## config.mk

```make
export PLATFORM = asap7
export DESIGN_NAME = multicycle_ctrl
export DESIGN_NICKNAME = d
export VERILOG_FILES = /design/src/rtl/multicycle_pkg.sv /design/src/rtl/cond_check.sv /design/src/rtl/multicycle_ctrl.sv
export SDC_FILE = /design/constraint.sdc
export NUM_CORES = 1
export LEC_CHECK = 0
export BUFFER_PORTS_ARGS = -buffer_cell BUFx2_ASAP7_75t_R
export CORE_MARGIN = 1.5
export CORE_UTILIZATION = 55
export CORNER = BC
export DETAILED_ROUTE_END_ITERATION = 10
export PLACE_DENSITY = 0.84
export SYNTH_ARGS = -nofsm -noshare
export SYNTH_HDL_FRONTEND = slang
export SYNTH_SLANG_ARGS = --single-unit
```

## constraint.sdc

```tcl
# times in ps, capacitances in fF
create_clock -name CLK -period 820 [get_ports CLK]
set_clock_uncertainty 10 [all_clocks]
set_input_delay 164 -clock CLK [delete_from_list [all_inputs] [get_ports CLK]]
set_output_delay 164 -clock CLK [all_outputs]
set_load 2 [all_outputs]
```

## src/rtl/multicycle_pkg.sv

```systemverilog
// multicycle_pkg: shared encodings for the multi-cycle control FSM.
// States, RegWrite/ALU/ResultSrc codes, cond and opcode fields.
package multicycle_pkg;

  typedef enum logic [3:0] {
    S_FETCH   = 4'd0,
    S_DECODE  = 4'd1,
    S_EXEC_DP = 4'd2,
    S_MEMADDR = 4'd3,
    S_MEMRD   = 4'd4,
    S_MEMWR   = 4'd5,
    S_WB      = 4'd6,
    S_BRANCH  = 4'd7,
    S_PCUPD   = 4'd8,
    S_FAULT   = 4'd9
  } state_t;

  localparam logic [1:0] RW_IDLE = 2'b10;
  localparam logic [1:0] RW_RD   = 2'b11;
  localparam logic [1:0] RW_PC   = 2'b00;
  localparam logic [1:0] RW_LINK = 2'b01;

  localparam logic [2:0] ALU_ADD = 3'b000;
  localparam logic [2:0] ALU_SUB = 3'b001;
  localparam logic [2:0] ALU_AND = 3'b010;
  localparam logic [2:0] ALU_ORR = 3'b011;
  localparam logic [2:0] ALU_MOV = 3'b100;
  localparam logic [2:0] ALU_EOR = 3'b101;

  localparam logic [1:0] RES_ALU = 2'b00;
  localparam logic [1:0] RES_MEM = 2'b01;
  localparam logic [1:0] RES_PC4 = 2'b10;

  localparam logic [3:0] COND_EQ = 4'b0000;
  localparam logic [3:0] COND_NE = 4'b0001;
  localparam logic [3:0] COND_CS = 4'b0010;
  localparam logic [3:0] COND_CC = 4'b0011;
  localparam logic [3:0] COND_MI = 4'b0100;
  localparam logic [3:0] COND_PL = 4'b0101;
  localparam logic [3:0] COND_VS = 4'b0110;
  localparam logic [3:0] COND_VC = 4'b0111;
  localparam logic [3:0] COND_HI = 4'b1000;
  localparam logic [3:0] COND_LS = 4'b1001;
  localparam logic [3:0] COND_GE = 4'b1010;
  localparam logic [3:0] COND_LT = 4'b1011;
  localparam logic [3:0] COND_GT = 4'b1100;
  localparam logic [3:0] COND_LE = 4'b1101;
  localparam logic [3:0] COND_AL = 4'b1110;
  localparam logic [3:0] COND_NV = 4'b1111;

  localparam logic [1:0] OP_DP  = 2'b00;
  localparam logic [1:0] OP_MEM = 2'b01;
  localparam logic [1:0] OP_BR  = 2'b10;
  localparam logic [1:0] OP_UND = 2'b11;

  localparam logic [3:0] DP_AND = 4'b0000;
  localparam logic [3:0] DP_EOR = 4'b0001;
  localparam logic [3:0] DP_SUB = 4'b0010;
  localparam logic [3:0] DP_ADD = 4'b0100;
  localparam logic [3:0] DP_CMP = 4'b1010;
  localparam logic [3:0] DP_ORR = 4'b1100;
  localparam logic [3:0] DP_MOV = 4'b1101;

  typedef struct packed {
    logic       ok;
    logic       cmp;
    logic [2:0] alu;
  } dp_dec_t;

  function automatic dp_dec_t dp_decode(
    input logic [3:0] opc
  );
    dp_dec_t d;
    d.ok  = 1'b1;
    d.cmp = 1'b0;
    d.alu = ALU_ADD;
    case (opc)
      DP_ADD: d.alu = ALU_ADD;
      DP_SUB: d.alu = ALU_SUB;
      DP_CMP: begin
        d.alu = ALU_SUB;
        d.cmp = 1'b1;
      end
      DP_AND: d.alu = ALU_AND;
      DP_ORR: d.alu = ALU_ORR;
      DP_MOV: d.alu = ALU_MOV;
      DP_EOR: d.alu = ALU_EOR;
      default: d.ok = 1'b0;
    endcase
    return d;
  endfunction

endpackage

```

## src/rtl/cond_check.sv

```systemverilog
// cond_check: ARM condition field against NZCV.
// Pure combinational; 1111 is reported as undefined.
module cond_check
  import multicycle_pkg::*;
(
  input  logic [3:0] cond,
  input  logic [3:0] flags,
  output logic       pass,
  output logic       undef
);

  logic n, z, c, v;
  logic ge;

  assign n  = flags[3];
  assign z  = flags[2];
  assign c  = flags[1];
  assign v  = flags[0];
  assign ge = (n == v);

  // Evaluate the condition mnemonic
  always_comb begin
    pass  = 1'b0;
    undef = 1'b0;
    unique case (cond)
      COND_EQ: pass = z;
      COND_NE: pass = ~z;
      COND_CS: pass = c;
      COND_CC: pass = ~c;
      COND_MI: pass = n;
      COND_PL: pass = ~n;
      COND_VS: pass = v;
      COND_VC: pass = ~v;
      COND_HI: pass = c & ~z;
      COND_LS: pass = ~c | z;
      COND_GE: pass = ge;
      COND_LT: pass = ~ge;
      COND_GT: pass = ~z & ge;
      COND_LE: pass = z | ~ge;
      COND_AL: pass = 1'b1;
      COND_NV: undef = 1'b1;
    endcase
  end

endmodule

```

## src/rtl/multicycle_ctrl.sv

```systemverilog
// multicycle_ctrl: fetch/decode/exec/mem/wb sequencer.
// Drives regfile write codes, ALU selects and memory handshake.
module multicycle_ctrl
  import multicycle_pkg::*;
#(
  parameter int MEM_TIMEOUT = 15
) (
  input  logic        CLK,
  input  logic        RESET,
  input  logic [31:0] Instr,
  input  logic [3:0]  Flags,
  input  logic        MemReady,
  output logic        MemRead,
  output logic        MemWrite,
  output logic        AdrSrc,
  output logic        IRWrite,
  output logic        PCWrite,
  output logic        PCSrc,
  output logic [1:0]  RegWrite,
  output logic [1:0]  ResultSrc,
  output logic        ALUSrcB,
  output logic [2:0]  ALUControl,
  output logic        FlagsWrite,
  output logic        Fault,
  output logic [3:0]  State
);

  localparam logic [15:0] TO = 16'(MEM_TIMEOUT);

  state_t      state;
  state_t      state_next;
  logic [15:0] wait_cnt;
  logic        timeout_hit;
  logic        mem_state;
  logic        cond_pass;
  logic        cond_undef;
  dp_dec_t     dp;
  logic        unused_bits;

  assign unused_bits = ^Instr[19:0];

  cond_check u_cond (
    .cond  (Instr[31:28]),
    .flags (Flags),
    .pass  (cond_pass),
    .undef (cond_undef)
  );

  assign dp = dp_decode(Instr[24:21]);

  assign mem_state = (state == S_FETCH)
                   | (state == S_MEMRD)
                   | (state == S_MEMWR);

  // Wait counter expires on the MEM_TIMEOUT-th idle cycle
  assign timeout_hit = (TO != 16'd0)
                     & (wait_cnt >= TO - 16'd1);

  // State register and saturating wait counter
  always_ff @(posedge CLK) begin
    if (RESET) begin
      state    <= S_FETCH;
      wait_cnt <= '0;
    end else begin
      state <= state_next;
      if (state_next != state)
        wait_cnt <= '0;
      else if (mem_state && !MemReady &&
               wait_cnt != 16'hFFFF)
        wait_cnt <= wait_cnt + 16'd1;
    end
  end

  // Next-state and control outputs
  always_comb begin
    state_next = state;
    MemRead    = 1'b0;
    MemWrite   = 1'b0;
    AdrSrc     = 1'b0;
    IRWrite    = 1'b0;
    PCWrite    = 1'b0;
    PCSrc      = 1'b0;
    RegWrite   = RW_IDLE;
    ResultSrc  = RES_ALU;
    ALUSrcB    = 1'b0;
    ALUControl = ALU_ADD;
    FlagsWrite = 1'b0;
    Fault      = 1'b0;

    unique case (state)
      S_FETCH: begin
        MemRead = 1'b1;
        if (MemReady) begin
          IRWrite    = 1'b1;
          state_next = S_DECODE;
        end else if (timeout_hit) begin
          state_next = S_FAULT;
        end
      end
      S_DECODE: begin
        if (cond_undef)
          state_next = S_FAULT;
        else if (!cond_pass)
          state_next = S_PCUPD;
        else begin
          unique case (Instr[27:26])
            OP_DP:  state_next = S_EXEC_DP;
            OP_MEM: state_next = S_MEMADDR;
            OP_BR:  state_next = S_BRANCH;
            OP_UND: state_next = S_FAULT;
          endcase
        end
      end
      S_EXEC_DP: begin
        if (!dp.ok) begin
          state_next = S_FAULT;
        end else begin
          ALUSrcB    = Instr[25];
          ALUControl = dp.alu;
          FlagsWrite = Instr[20] | dp.cmp;
          state_next = dp.cmp ? S_PCUPD : S_WB;
        end
      end
      S_MEMADDR: begin
        ALUControl = ALU_ADD;
        ALUSrcB    = 1'b1;
        state_next = Instr[20] ? S_MEMRD
                               : S_MEMWR;
      end
      S_MEMRD: begin
        AdrSrc  = 1'b1;
        MemRead = 1'b1;
        if (MemReady)
          state_next = S_WB;
        else if (timeout_hit)
          state_next = S_FAULT;
      end
      S_MEMWR: begin
        AdrSrc   = 1'b1;
        MemWrite = 1'b1;
        if (MemReady)
          state_next = S_PCUPD;
        else if (timeout_hit)
          state_next = S_FAULT;
      end
      S_WB: begin
        RegWrite   = RW_RD;
        PCWrite    = 1'b1;
        ResultSrc  = (Instr[27:26] == OP_MEM)
                   ? RES_MEM : RES_ALU;
        state_next = S_FETCH;
      end
      S_BRANCH: begin
        PCWrite    = 1'b1;
        PCSrc      = 1'b1;
        RegWrite   = Instr[24] ? RW_LINK : RW_PC;
        state_next = S_FETCH;
      end
      S_PCUPD: begin
        RegWrite   = RW_PC;
        PCWrite    = 1'b1;
        state_next = S_FETCH;
      end
      S_FAULT: begin
        Fault = 1'b1;
      end
      default: state_next = S_FAULT;
    endcase

    // Reset silences every strobe in the cycle it is seen
    if (RESET) begin
      state_next = S_FETCH;
      MemRead    = 1'b0;
      MemWrite   = 1'b0;
      AdrSrc     = 1'b0;
      IRWrite    = 1'b0;
      PCWrite    = 1'b0;
      PCSrc      = 1'b0;
      RegWrite   = RW_IDLE;
      ResultSrc  = RES_ALU;
      ALUSrcB    = 1'b0;
      ALUControl = ALU_ADD;
      FlagsWrite = 1'b0;
      Fault      = 1'b0;
    end
  end

  assign State = state;

endmodule

```

==> results of run 1 <==
layer usage:
layer	share of wire	track usage	up-vias
M7	0	0	-
M6	0	0	0
M5	0.038	0.0187	0
M4	0.087	0.0181	28
M3	0.51	0.133	112
M2	0.36	0.134	1123
M1	-	-	872
final timing paths:
| check | slack [ps] | endpoint |
|---|---|---|
| max | 358 | ALUControl[1] |
| min | 51 | wait_cnt[15]$_SDFFE_PP0P_ |
| max reg2reg | 509 | wait_cnt[4]$_SDFFE_PP0P_ |
| min reg2reg | 51 | wait_cnt[15]$_SDFFE_PP0P_ |
report_power, final:
group          internal, mW  leakage [nW]  switching [mW]
Combinational        0.0414          15.7          0.0575
Clock               0.00569         0.179          0.0120
Sequential           0.0426          3.29          0.0101
cell usage in the layout (no fill, tap or decap), drive strengths merged:
cell	count
AO21	10
BUF	40
AO221	1
AOI22	2
DFFHQN	20
AND4	10
AO32	2
AND3	10
AOI211	4
AO31	1
OR3	19
OA211	4
XNOR2	5
AND5	20
XOR2	9
INV	25
AND2	16
OR2	8
OA31	1
OR4	9
NAND2	14
OR5	1
TIELO	1
OAI21	8
NOR2	11
AOI21	2
critical path, delay by kind of cell:
| family | cells | cell delay (ps) |
|---|---|---|
| AND/OR/NAND/NOR | 3 | 48 |
| buffers and inverters | 4 | 72 |
logic make-up (layout without fill, tap and decap cells):
kind of cell              Yosys count  count (layout)
AOI/OAI and AO/OA                  35              35
other                               1               1
DFF                                20              20
buffers and inverters              35              65
xor gates and xnor gates           14              14
and+or+nand+nor                   118             118
cell usage after synthesis, drive strengths merged:
| library cell | count |
|---|---|
| OR5 | 1 |
| AND5 | 20 |
| OA31 | 1 |
| AOI22 | 2 |
| OR3 | 19 |
| OR2 | 8 |
| BUF | 11 |
| TIELO | 1 |
| OAI21 | 8 |
| AO21 | 10 |
| XOR2 | 9 |
| AO32 | 2 |
| OR4 | 9 |
| XNOR2 | 5 |
| NAND2 | 14 |
| AO31 | 1 |
| INV | 24 |
| AND4 | 10 |
| DFFHQN | 20 |
| AOI21 | 2 |
| AND3 | 10 |
| AO221 | 1 |
| AND2 | 16 |
| AOI211 | 4 |
| OA211 | 4 |
| NOR2 | 11 |
state kept, by name, summed over array words and instances, names as in the netlist:
register / cells
wait_cnt: 16
State: 4
through the flow:
step	utilization	cell area [um^2]	setup slack, ps
after global routing	0.640	29.6	353
after CTS	0.640	29.6	359
after global placement	0.634	29.3	361
after floorplan	-	26.0	388
after detailed placement	0.634	29.3	359
final	0.640	29.6	358
final cells by class:
| cell class | count | area [um^2] |
|---|---|---|
| fillers | 279 | 16.7 |
| clock inverters | 1 | 0.0729 |
| flip-flops and latches | 20 | 5.83 |
| inverters | 24 | 1.06 |
| tie cells | 1 | 0.0437 |
| well taps | 50 | 1.46 |
| repair buffers | 37 | 2.70 |
| multi-input cells | 167 | 18.2 |
| clock buffers | 3 | 0.219 |
==> flow_metrics.py, run 1 <==
metrics = {
    "floorplanning": {
        "ios": 59,
        "coreArea_um2": 46.3,
        "die_x_um": 9.88,
        "initial_core_util": 0.562,
        "rows": 25,
        "die_h_um": 9.88,
        "dieArea_um2": 97.5,
    },
    "setup_path": {
        "worstPathArrival_ps": 288,
        "startpoint": "RESET",
        "worst-path-max-fanout": 13,
        "path_class": "in2out",
        "cp_slowest_cell": "BUFx2",
        "crit_required_ps": 646,
        "slowest_delay_ps": 26,
        "endpoint_kind": "primary output",
        "worst_r2r_path_depth": 8,
        "crit_chain": "BUFx2 > INVx1 > AND2x2 > AND3x1 > NAND2x1 > INVx1 > BUFx2",
        "worstSetupStartpointType": "input pin",
        "r2r-start": "State[1]$_SDFF_PP0_",
    },
    "synth": {
        "synth_compound_area_frac": 0.167,
        "synth_comb_area_leader": "simple AND/OR/NAND/NOR gates",
        "avgSynthCellArea_um2": 0.117,
        "yosysSeqAreaShare": 0.224,
        "synthAdderAreaFrac": 0,
        "yosys.area.top_type": "DFFHQNx1",
        "ys_warn_count": 1,
        "synth_area_um2": 26.0,
        "yosysTopAreaCellShare": 0.224,
        "synth_cell_types": 33,
        "synth-seq-cells": 20,
        "synthTopCellsByArea": "DFFHQNx1 22%, AND5x1 8.5%, AND2x2 5.4%",
        "syn_inst": 223,
        "synthXorXnorAreaFrac": 0.0869,
        "synth_simple_gate_area_frac": 0.448,
        "synth_fp_nets": 262,
    },
    "placement": {
        "port_buffers": 37,
        "gp_congestion": 0.534,
        "hpwl_um": 407,
        "dp_cells": 299,
    },
    "clock_network": {
        "cts_hold_buf": 0,
        "clk_path_buf_depth": 2,
        "clkLatencyLatePin_ps": 34,
        "clk_pin_slew_ps": 27,
        "cts_tree": "done",
        "cts_num_sinks": 20,
        "cts.htree.levels": 1,
        "root_buffer": "BUFx2",
        "cts_resized": 0,
        "cts_buffers": 3,
        "cts_setup_buffers": 0,
    },
    "timing": {
        "whs_ps": 51.0,
        "setup_viol": 0,
        "finalSetupTns_ps": 0,
        "slew_headroom": 0.749,
        "worst_pin_slew_ps": 80.2,
        "period_minus_slack_ps": 462,
        "drv_slew": 0,
        "min_period_over_period": 0.563,
        "rsz0062_at_grt": "no",
        "finalHoldViolations": 0,
        "clock.fmax_mhz": 2170,
    },
    "routing": {
        "avgViaCountPerCell": 7.05,
        "first_pass_iters": 4,
        "wl_m4_um": 44,
        "first_iter_violations": 30,
        "avgRoutedWirePerCell_um": 1.67,
        "ant_nets": 0,
        "drc": 0,
        "routed_wl_um": 506,
        "wl_m2_um": 182,
        "vias": 2135,
        "wl_m3_um": 258,
    },
    "global_route": {
        "grt_pass1_wl_um": 855,
        "grt_pass1_vias": 1998,
        "grt-ovfl-total": 0,
        "grt_usage": 0.0632,
        "grt_max_degree": 17,
    },
    "power": {
        "total_power_mw": 0.169,
        "ir_drop_mv": 1.26,
        "p_per_area_nw_per_um2": 5720,
        "p_leak_nw": 19.1,
    },
    "outcome": {
        "outcome": "completed",
    },
    "min_path": {
        "holdPathStages": 2,
        "worstHoldStart": "wait_cnt[15]$_SDFFE_PP0P_",
        "min_path_type": "reg2reg",
    },
    "layout": {
        "drive_gt1_frac": 0.379,
        "nNetsFinal": 293,
        "area_growth_pct": 14.0,
        "diodes": 0,
        "final_cells": 303,
    },
    "job": {
        "maxCapViolCount": 0,
    },
}
No activity file was read; power rests on OpenSTA's default activity.
==> inputs of run 2 (changes only) <==
--- a/config.mk
+++ b/config.mk
@@ -7,10 +7,10 @@
 export LEC_CHECK = 0
 export BUFFER_PORTS_ARGS = -buffer_cell BUFx2_ASAP7_75t_R
 export CORE_MARGIN = 1.5
-export CORE_UTILIZATION = 55
+export CORE_UTILIZATION = 53
 export CORNER = BC
 export DETAILED_ROUTE_END_ITERATION = 10
-export PLACE_DENSITY = 0.84
+export PLACE_DENSITY = 0.82
 export SYNTH_ARGS = -nofsm -noshare
 export SYNTH_HDL_FRONTEND = slang
 export SYNTH_SLANG_ARGS = --single-unit
==> constraint.sdc (replaced) <==
# times in ps, capacitances in fF
create_clock -name CLK -period 470 [get_ports CLK]
set_clock_uncertainty 10 [all_clocks]
set_input_delay 94 -clock CLK [delete_from_list [all_inputs] [get_ports CLK]]
set_output_delay 94 -clock CLK [all_outputs]
set_load 2 [all_outputs]
==> run 2 against run 1 <==
Net effect: global-route usage grew 0.070 points; register-to-register slack got worse by 350 ps; first-iteration DRC count rose by 47%; utilization is 0.99 points lower; critical path type is now reg2out; highest routed layer unchanged.
==> flow_metrics.py, run 2 (synthesis gave the netlist of run 1 again) <==
metrics = {
    "timing": {
        "clock.fmax_mhz": 3000,
        "finalSetupTns_ps": 0,
        "period_minus_slack_ps": 333,
        "fin_ws_ps": 137,
        "slew_headroom": 0.751,
        "min_period_over_period": 0.709,
        "finalHoldViolations": 0,
        "setup_viol": 0,
        "worst_pin_slew_ps": 79.6,
        "drv_slew": 0,
        "rsz0062_at_grt": "no",
    },
    "setup_path": {
        "endpoint_kind": "primary output",
        "r2r_slack_ps": 158,
        "path_class": "reg2out",
        "crit_chain": "INVx1 > AND4x1 > AND2x2 > AND3x1 > NAND2x1 > INVx1 > BUFx2",
        "worstSetupStartpointType": "flip-flop",
        "slowest_delay_ps": 64,
        "cp_slowest_cell": "DFFHQNx1",
        "worstPathArrival_ps": 229,
        "crit_buf_inv": 3,
        "crit_family": "simple AND/OR/NAND/NOR gates",
        "worst-path-max-fanout": 11,
        "cpMostUsedCell": "INVx1",
        "crit_required_ps": 366,
    },
    "outcome": {
        "outcome": "completed",
    },
    "layout": {
        "final_cell_mix": "40 x BUFx2, 23 x INVx1, 20 x DFFHQNx1",
        "finish.utilization": 0.630,
        "drive_gt1_frac": 0.379,
        "diodes": 0,
        "largest_register_ffs": 16,
        "regMostFlops": "wait_cnt",
        "stdcell_area_um2": 29.6,
        "area_growth_pct": 14.0,
        "nNetsFinal": 293,
        "layout_commonest_cell": "BUFx2",
    },
    "routing": {
        "wl_m2_um": 183,
        "wl_m3_um": 260,
        "first_iter_violations": 44,
        "avgViaCountPerCell": 6.99,
        "vias": 2118,
        "drc": 0,
        "avgRoutedWirePerCell_um": 1.70,
        "ant_nets": 0,
        "first_pass_iters": 4,
        "wl_m4_um": 46,
        "routed_wl_um": 515,
    },
    "global_route": {
        "grt-ovfl-total": 0,
        "grt_usage": 0.0639,
        "grt_pass1_wl_um": 857,
        "grt_pass1_vias": 2021,
        "grt_max_degree": 17,
    },
    "placement": {
        "hpwl_um": 414,
        "port_buffers": 37,
        "gp_congestion": 0.530,
        "pre_cts_slack_ps": 138,
        "place_area_um2": 29.3,
    },
    "clock_network": {
        "cts_hold_buf": 0,
        "cts.htree.levels": 1,
        "clk_pin_slew_ps": 26,
        "cts_setup_buffers": 0,
        "root_buffer": "BUFx2",
        "clk_path_buf_depth": 2,
        "cts_resized": 0,
        "clkLatencyLatePin_ps": 35,
        "cts_buffers": 3,
        "cts_tree": "done",
        "cts_num_sinks": 20,
    },
    "floorplanning": {
        "die_h_um": 10.0,
        "die_x_um": 10.0,
        "ios": 59,
        "dieArea_um2": 100,
        "initial_core_util": 0.553,
        "coreArea_um2": 47.0,
        "rows": 25,
    },
    "power": {
        "power_frac_seq": 0.310,
        "swShare": 0.473,
        "p_switching_mw": 0.140,
        "p_int_mw": 0.157,
        "p_per_area_nw_per_um2": 10000,
        "p_leak_nw": 19.1,
        "clockPowerShare": 0.103,
        "ir_drop_mv": 2.26,
        "combPwrFrac": 0.587,
    },
    "min_path": {
        "min_path_type": "reg2reg",
    },
    "job": {
        "maxCapViolCount": 0,
    },
}
==> run 2: cell counts in the layout (fill, tap and decap cells not counted) <==
No cell type changed its count.
==> run 2: path summary, 6_finish.rpt <==
kind | from | endpoint | depth (start not counted)
hold / removal | wait_cnt[15]$_SDFFE_PP0P_ | wait_cnt[15]$_SDFFE_PP0P_ | 2
hold reg to reg | wait_cnt[15]$_SDFFE_PP0P_ | wait_cnt[15]$_SDFFE_PP0P_ | 2
setup / recovery | State[1]$_SDFF_PP0_ | ALUControl[1] | 7
setup reg to reg | State[1]$_SDFF_PP0_ | wait_cnt[4]$_SDFFE_PP0P_ | 8
==> run 2: metrics by stage <==
stage                     power (mW)  hold slack (ps)  std cells
final                          0.297             50.4        303
after global routing           0.307             52.6        303
after detailed placement       0.268             50.1        299
after floorplan                0.248             46.5        223
after CTS                      0.296             50.7        303
after global placement         0.266             49.1        299
==> run 2: metal layers <==
metal,vias up,track usage,share of wire
M6,0,0,0
M1,872,-,-
M3,115,0.135,0.50
M5,0,0.0258,0.049
M2,1098,0.131,0.36
M4,33,0.0143,0.089
M7,-,0,0
==> run 2: area by class of cell <==
type / instances / area, um^2
inverter: 24 / 1.06
tap: 50 / 1.46
timing repair buffer: 37 / 2.70
multi-input combinational: 167 / 18.2
fill: 292 / 17.4
tie: 1 / 0.0437
sequential: 20 / 5.83
clock inverter: 1 / 0.0729
clock buffer: 3 / 0.219
==> run 2: tightest hold or removal path: cells and delay by family (launching register included) <==
family	cells	cell delay [ps]
AND/OR/NAND/NOR	1	18
AO/OA/AOI/OAI	1	8
flip-flops	1	48
==> run 2: power by group through the flow <==
stage                     Combinational, mW  Sequential, mW  Clock (mW)
after floorplan                       0.165          0.0825           0
after global routing                  0.182          0.0929      0.0329
after global placement                0.172          0.0945           0
after CTS                             0.174          0.0918      0.0308
final                                 0.174          0.0920      0.0307
after detailed placement              0.173          0.0946           0
==> inputs of run 3 (changes only) <==
==> constraint.sdc (replaced) <==
# times in ps, capacitances in fF
create_clock -name CLK -period 320 [get_ports CLK]
set_clock_uncertainty 10 [all_clocks]
set_input_delay 64 -clock CLK [delete_from_list [all_inputs] [get_ports CLK]]
set_output_delay 64 -clock CLK [all_outputs]
set_load 2 [all_outputs]
==> run 3 against run 2 <==
Net effect: count of clock-buffer cells in the layout grew 1; clock power grew 63%; cell count rose by 2.0%; largest power group unchanged; setup slack worse by 120 ps; total power increased by 53%; die area unchanged; combinational power is 59% higher; utilization up 1.2 points; sequential share of layout area decreased by 0.37 points; design area rose by 1.9%; first-iteration DRC count is 23% lower; critical path depth up 1.
==> flow_metrics.py, run 3 (synthesis gave the netlist of run 1 again) <==
metrics = {
    "outcome": {
        "outcome": "completed",
    },
    "setup_path": {
        "path_class": "reg2reg",
        "worstSetupStartpointType": "flip-flop",
        "worstPathArrival_ps": 317,
        "endpoint_kind": "flip-flop",
        "crit_required_ps": 337,
        "worst-path-max-fanout": 8,
    },
    "timing": {
        "rsz0062_at_grt": "no",
        "min_period_over_period": 0.937,
        "clock.fmax_mhz": 3340,
        "setup_viol": 0,
        "finalHoldViolations": 0,
        "whs_ps": 40.9,
        "fin_ws_ps": 20.2,
        "drv_slew": 0,
        "worst_pin_slew_ps": 75.2,
        "finalSetupTns_ps": 0,
        "period_minus_slack_ps": 300,
        "slew_headroom": 0.765,
    },
    "routing": {
        "vias": 2181,
        "wl_m2_um": 194,
        "wl_m4_um": 47,
        "drc": 0,
        "avgRoutedWirePerCell_um": 1.71,
        "first_pass_iters": 4,
        "routed_wl_um": 529,
        "first_iter_violations": 34,
        "avgViaCountPerCell": 7.06,
        "wl_m3_um": 268,
        "ant_nets": 0,
    },
    "power": {
        "combPwrFrac": 0.608,
        "p_leak_nw": 19.8,
        "swShare": 0.458,
        "p_int_mw": 0.246,
        "p_per_area_nw_per_um2": 15000,
        "ir_drop_mv": 3.48,
        "clockPowerShare": 0.110,
        "total_power_mw": 0.454,
        "p_switching_mw": 0.208,
        "power_frac_seq": 0.282,
    },
    "clock_network": {
        "clk_path_buf_depth": 2,
        "clkLatencyLatePin_ps": 35,
        "cts_tree": "done",
        "cts_num_sinks": 20,
        "root_buffer": "BUFx2",
        "cts_buffers": 3,
        "clk_pin_slew_ps": 27,
        "cts.htree.levels": 1,
        "cts_hold_buf": 0,
        "cts_setup_buffers": 0,
        "cts_resized": 0,
    },
    "floorplanning": {
        "die_x_um": 10.0,
        "coreArea_um2": 47.0,
        "ios": 59,
        "rows": 25,
        "initial_core_util": 0.553,
        "dieArea_um2": 100,
        "die_h_um": 10.0,
    },
    "global_route": {
        "grt_pass1_vias": 2029,
        "grt_pass1_wl_um": 848,
        "grt_max_degree": 17,
        "grt_usage": 0.0625,
        "grt-ovfl-total": 0,
    },
    "placement": {
        "port_buffers": 37,
        "place_area_um2": 29.9,
        "gp_congestion": 0.529,
        "pre_cts_slack_ps": 18.1,
        "dp_cells": 305,
        "hpwl_um": 421,
    },
    "layout": {
        "regMostFlops": "wait_cnt",
        "largest_register_ffs": 16,
        "drive_gt1_frac": 0.394,
        "diodes": 0,
        "stdcell_area_um2": 30.2,
        "nNetsFinal": 299,
        "area_growth_pct": 16.2,
        "final_cell_mix": "40 x BUFx2, 23 x INVx1, 20 x DFFHQNx1",
        "layout_commonest_cell": "BUFx2",
        "finish.utilization": 0.642,
        "final_cells": 309,
    },
    "min_path": {
        "min_path_type": "in2reg",
    },
    "job": {
        "maxCapViolCount": 0,
    },
}
-- run 3: final cells by class --
type | instances | area [um^2]
Tie cell | 1 | 0.0437
Sequential cell | 20 | 5.83
Inverter | 24 | 1.06
Fill cell | 274 | 16.8
Tap cell | 50 | 1.46
Timing Repair Buffer | 43 | 3.22
Clock buffer | 4 | 0.335
Multi-Input combinational cell | 167 | 18.2
-- run 3: final timing paths --
kind	cells past startpoint	start	slack, ps	to
setup reg to reg	8	wait_cnt[1]$_SDFFE_PP0P_	20	wait_cnt[3]$_SDFFE_PP0P_
hold reg to reg	2	wait_cnt[15]$_SDFFE_PP0P_	50	wait_cnt[15]$_SDFFE_PP0P_
hold / removal	2	RESET	41	State[0]$_SDFF_PP0_
setup / recovery	8	wait_cnt[1]$_SDFFE_PP0P_	20	wait_cnt[3]$_SDFFE_PP0P_
-- run 3: power by group through the flow --
stage               Clock (mW)  Sequential [mW]  Combinational (mW)
floorplan                    0            0.121               0.243
global placement             0            0.131               0.273
detailed placement           0            0.132               0.274
CTS                     0.0496            0.128               0.275
global route            0.0512            0.129               0.286
finish                  0.0499            0.128               0.276
-- run 3: critical path: stages, from the launching register on --
cell and delay (ps):
DFFHQNx1 50, OR4x2 40, OR5x1 46, OR3x2 34, OAI21x1 27, OR3x2 23
OR2x2 16, XOR2x1 16, AND5x2 30
-- run 3: per-layer routing --
layer,vias to the layer above,track usage,part of all wire
M1,884,-,-
M2,1138,0.130,0.37
M4,30,0.0135,0.089
M7,-,0,0
M5,0,0.0169,0.034
M3,129,0.138,0.51
M6,0,0,0
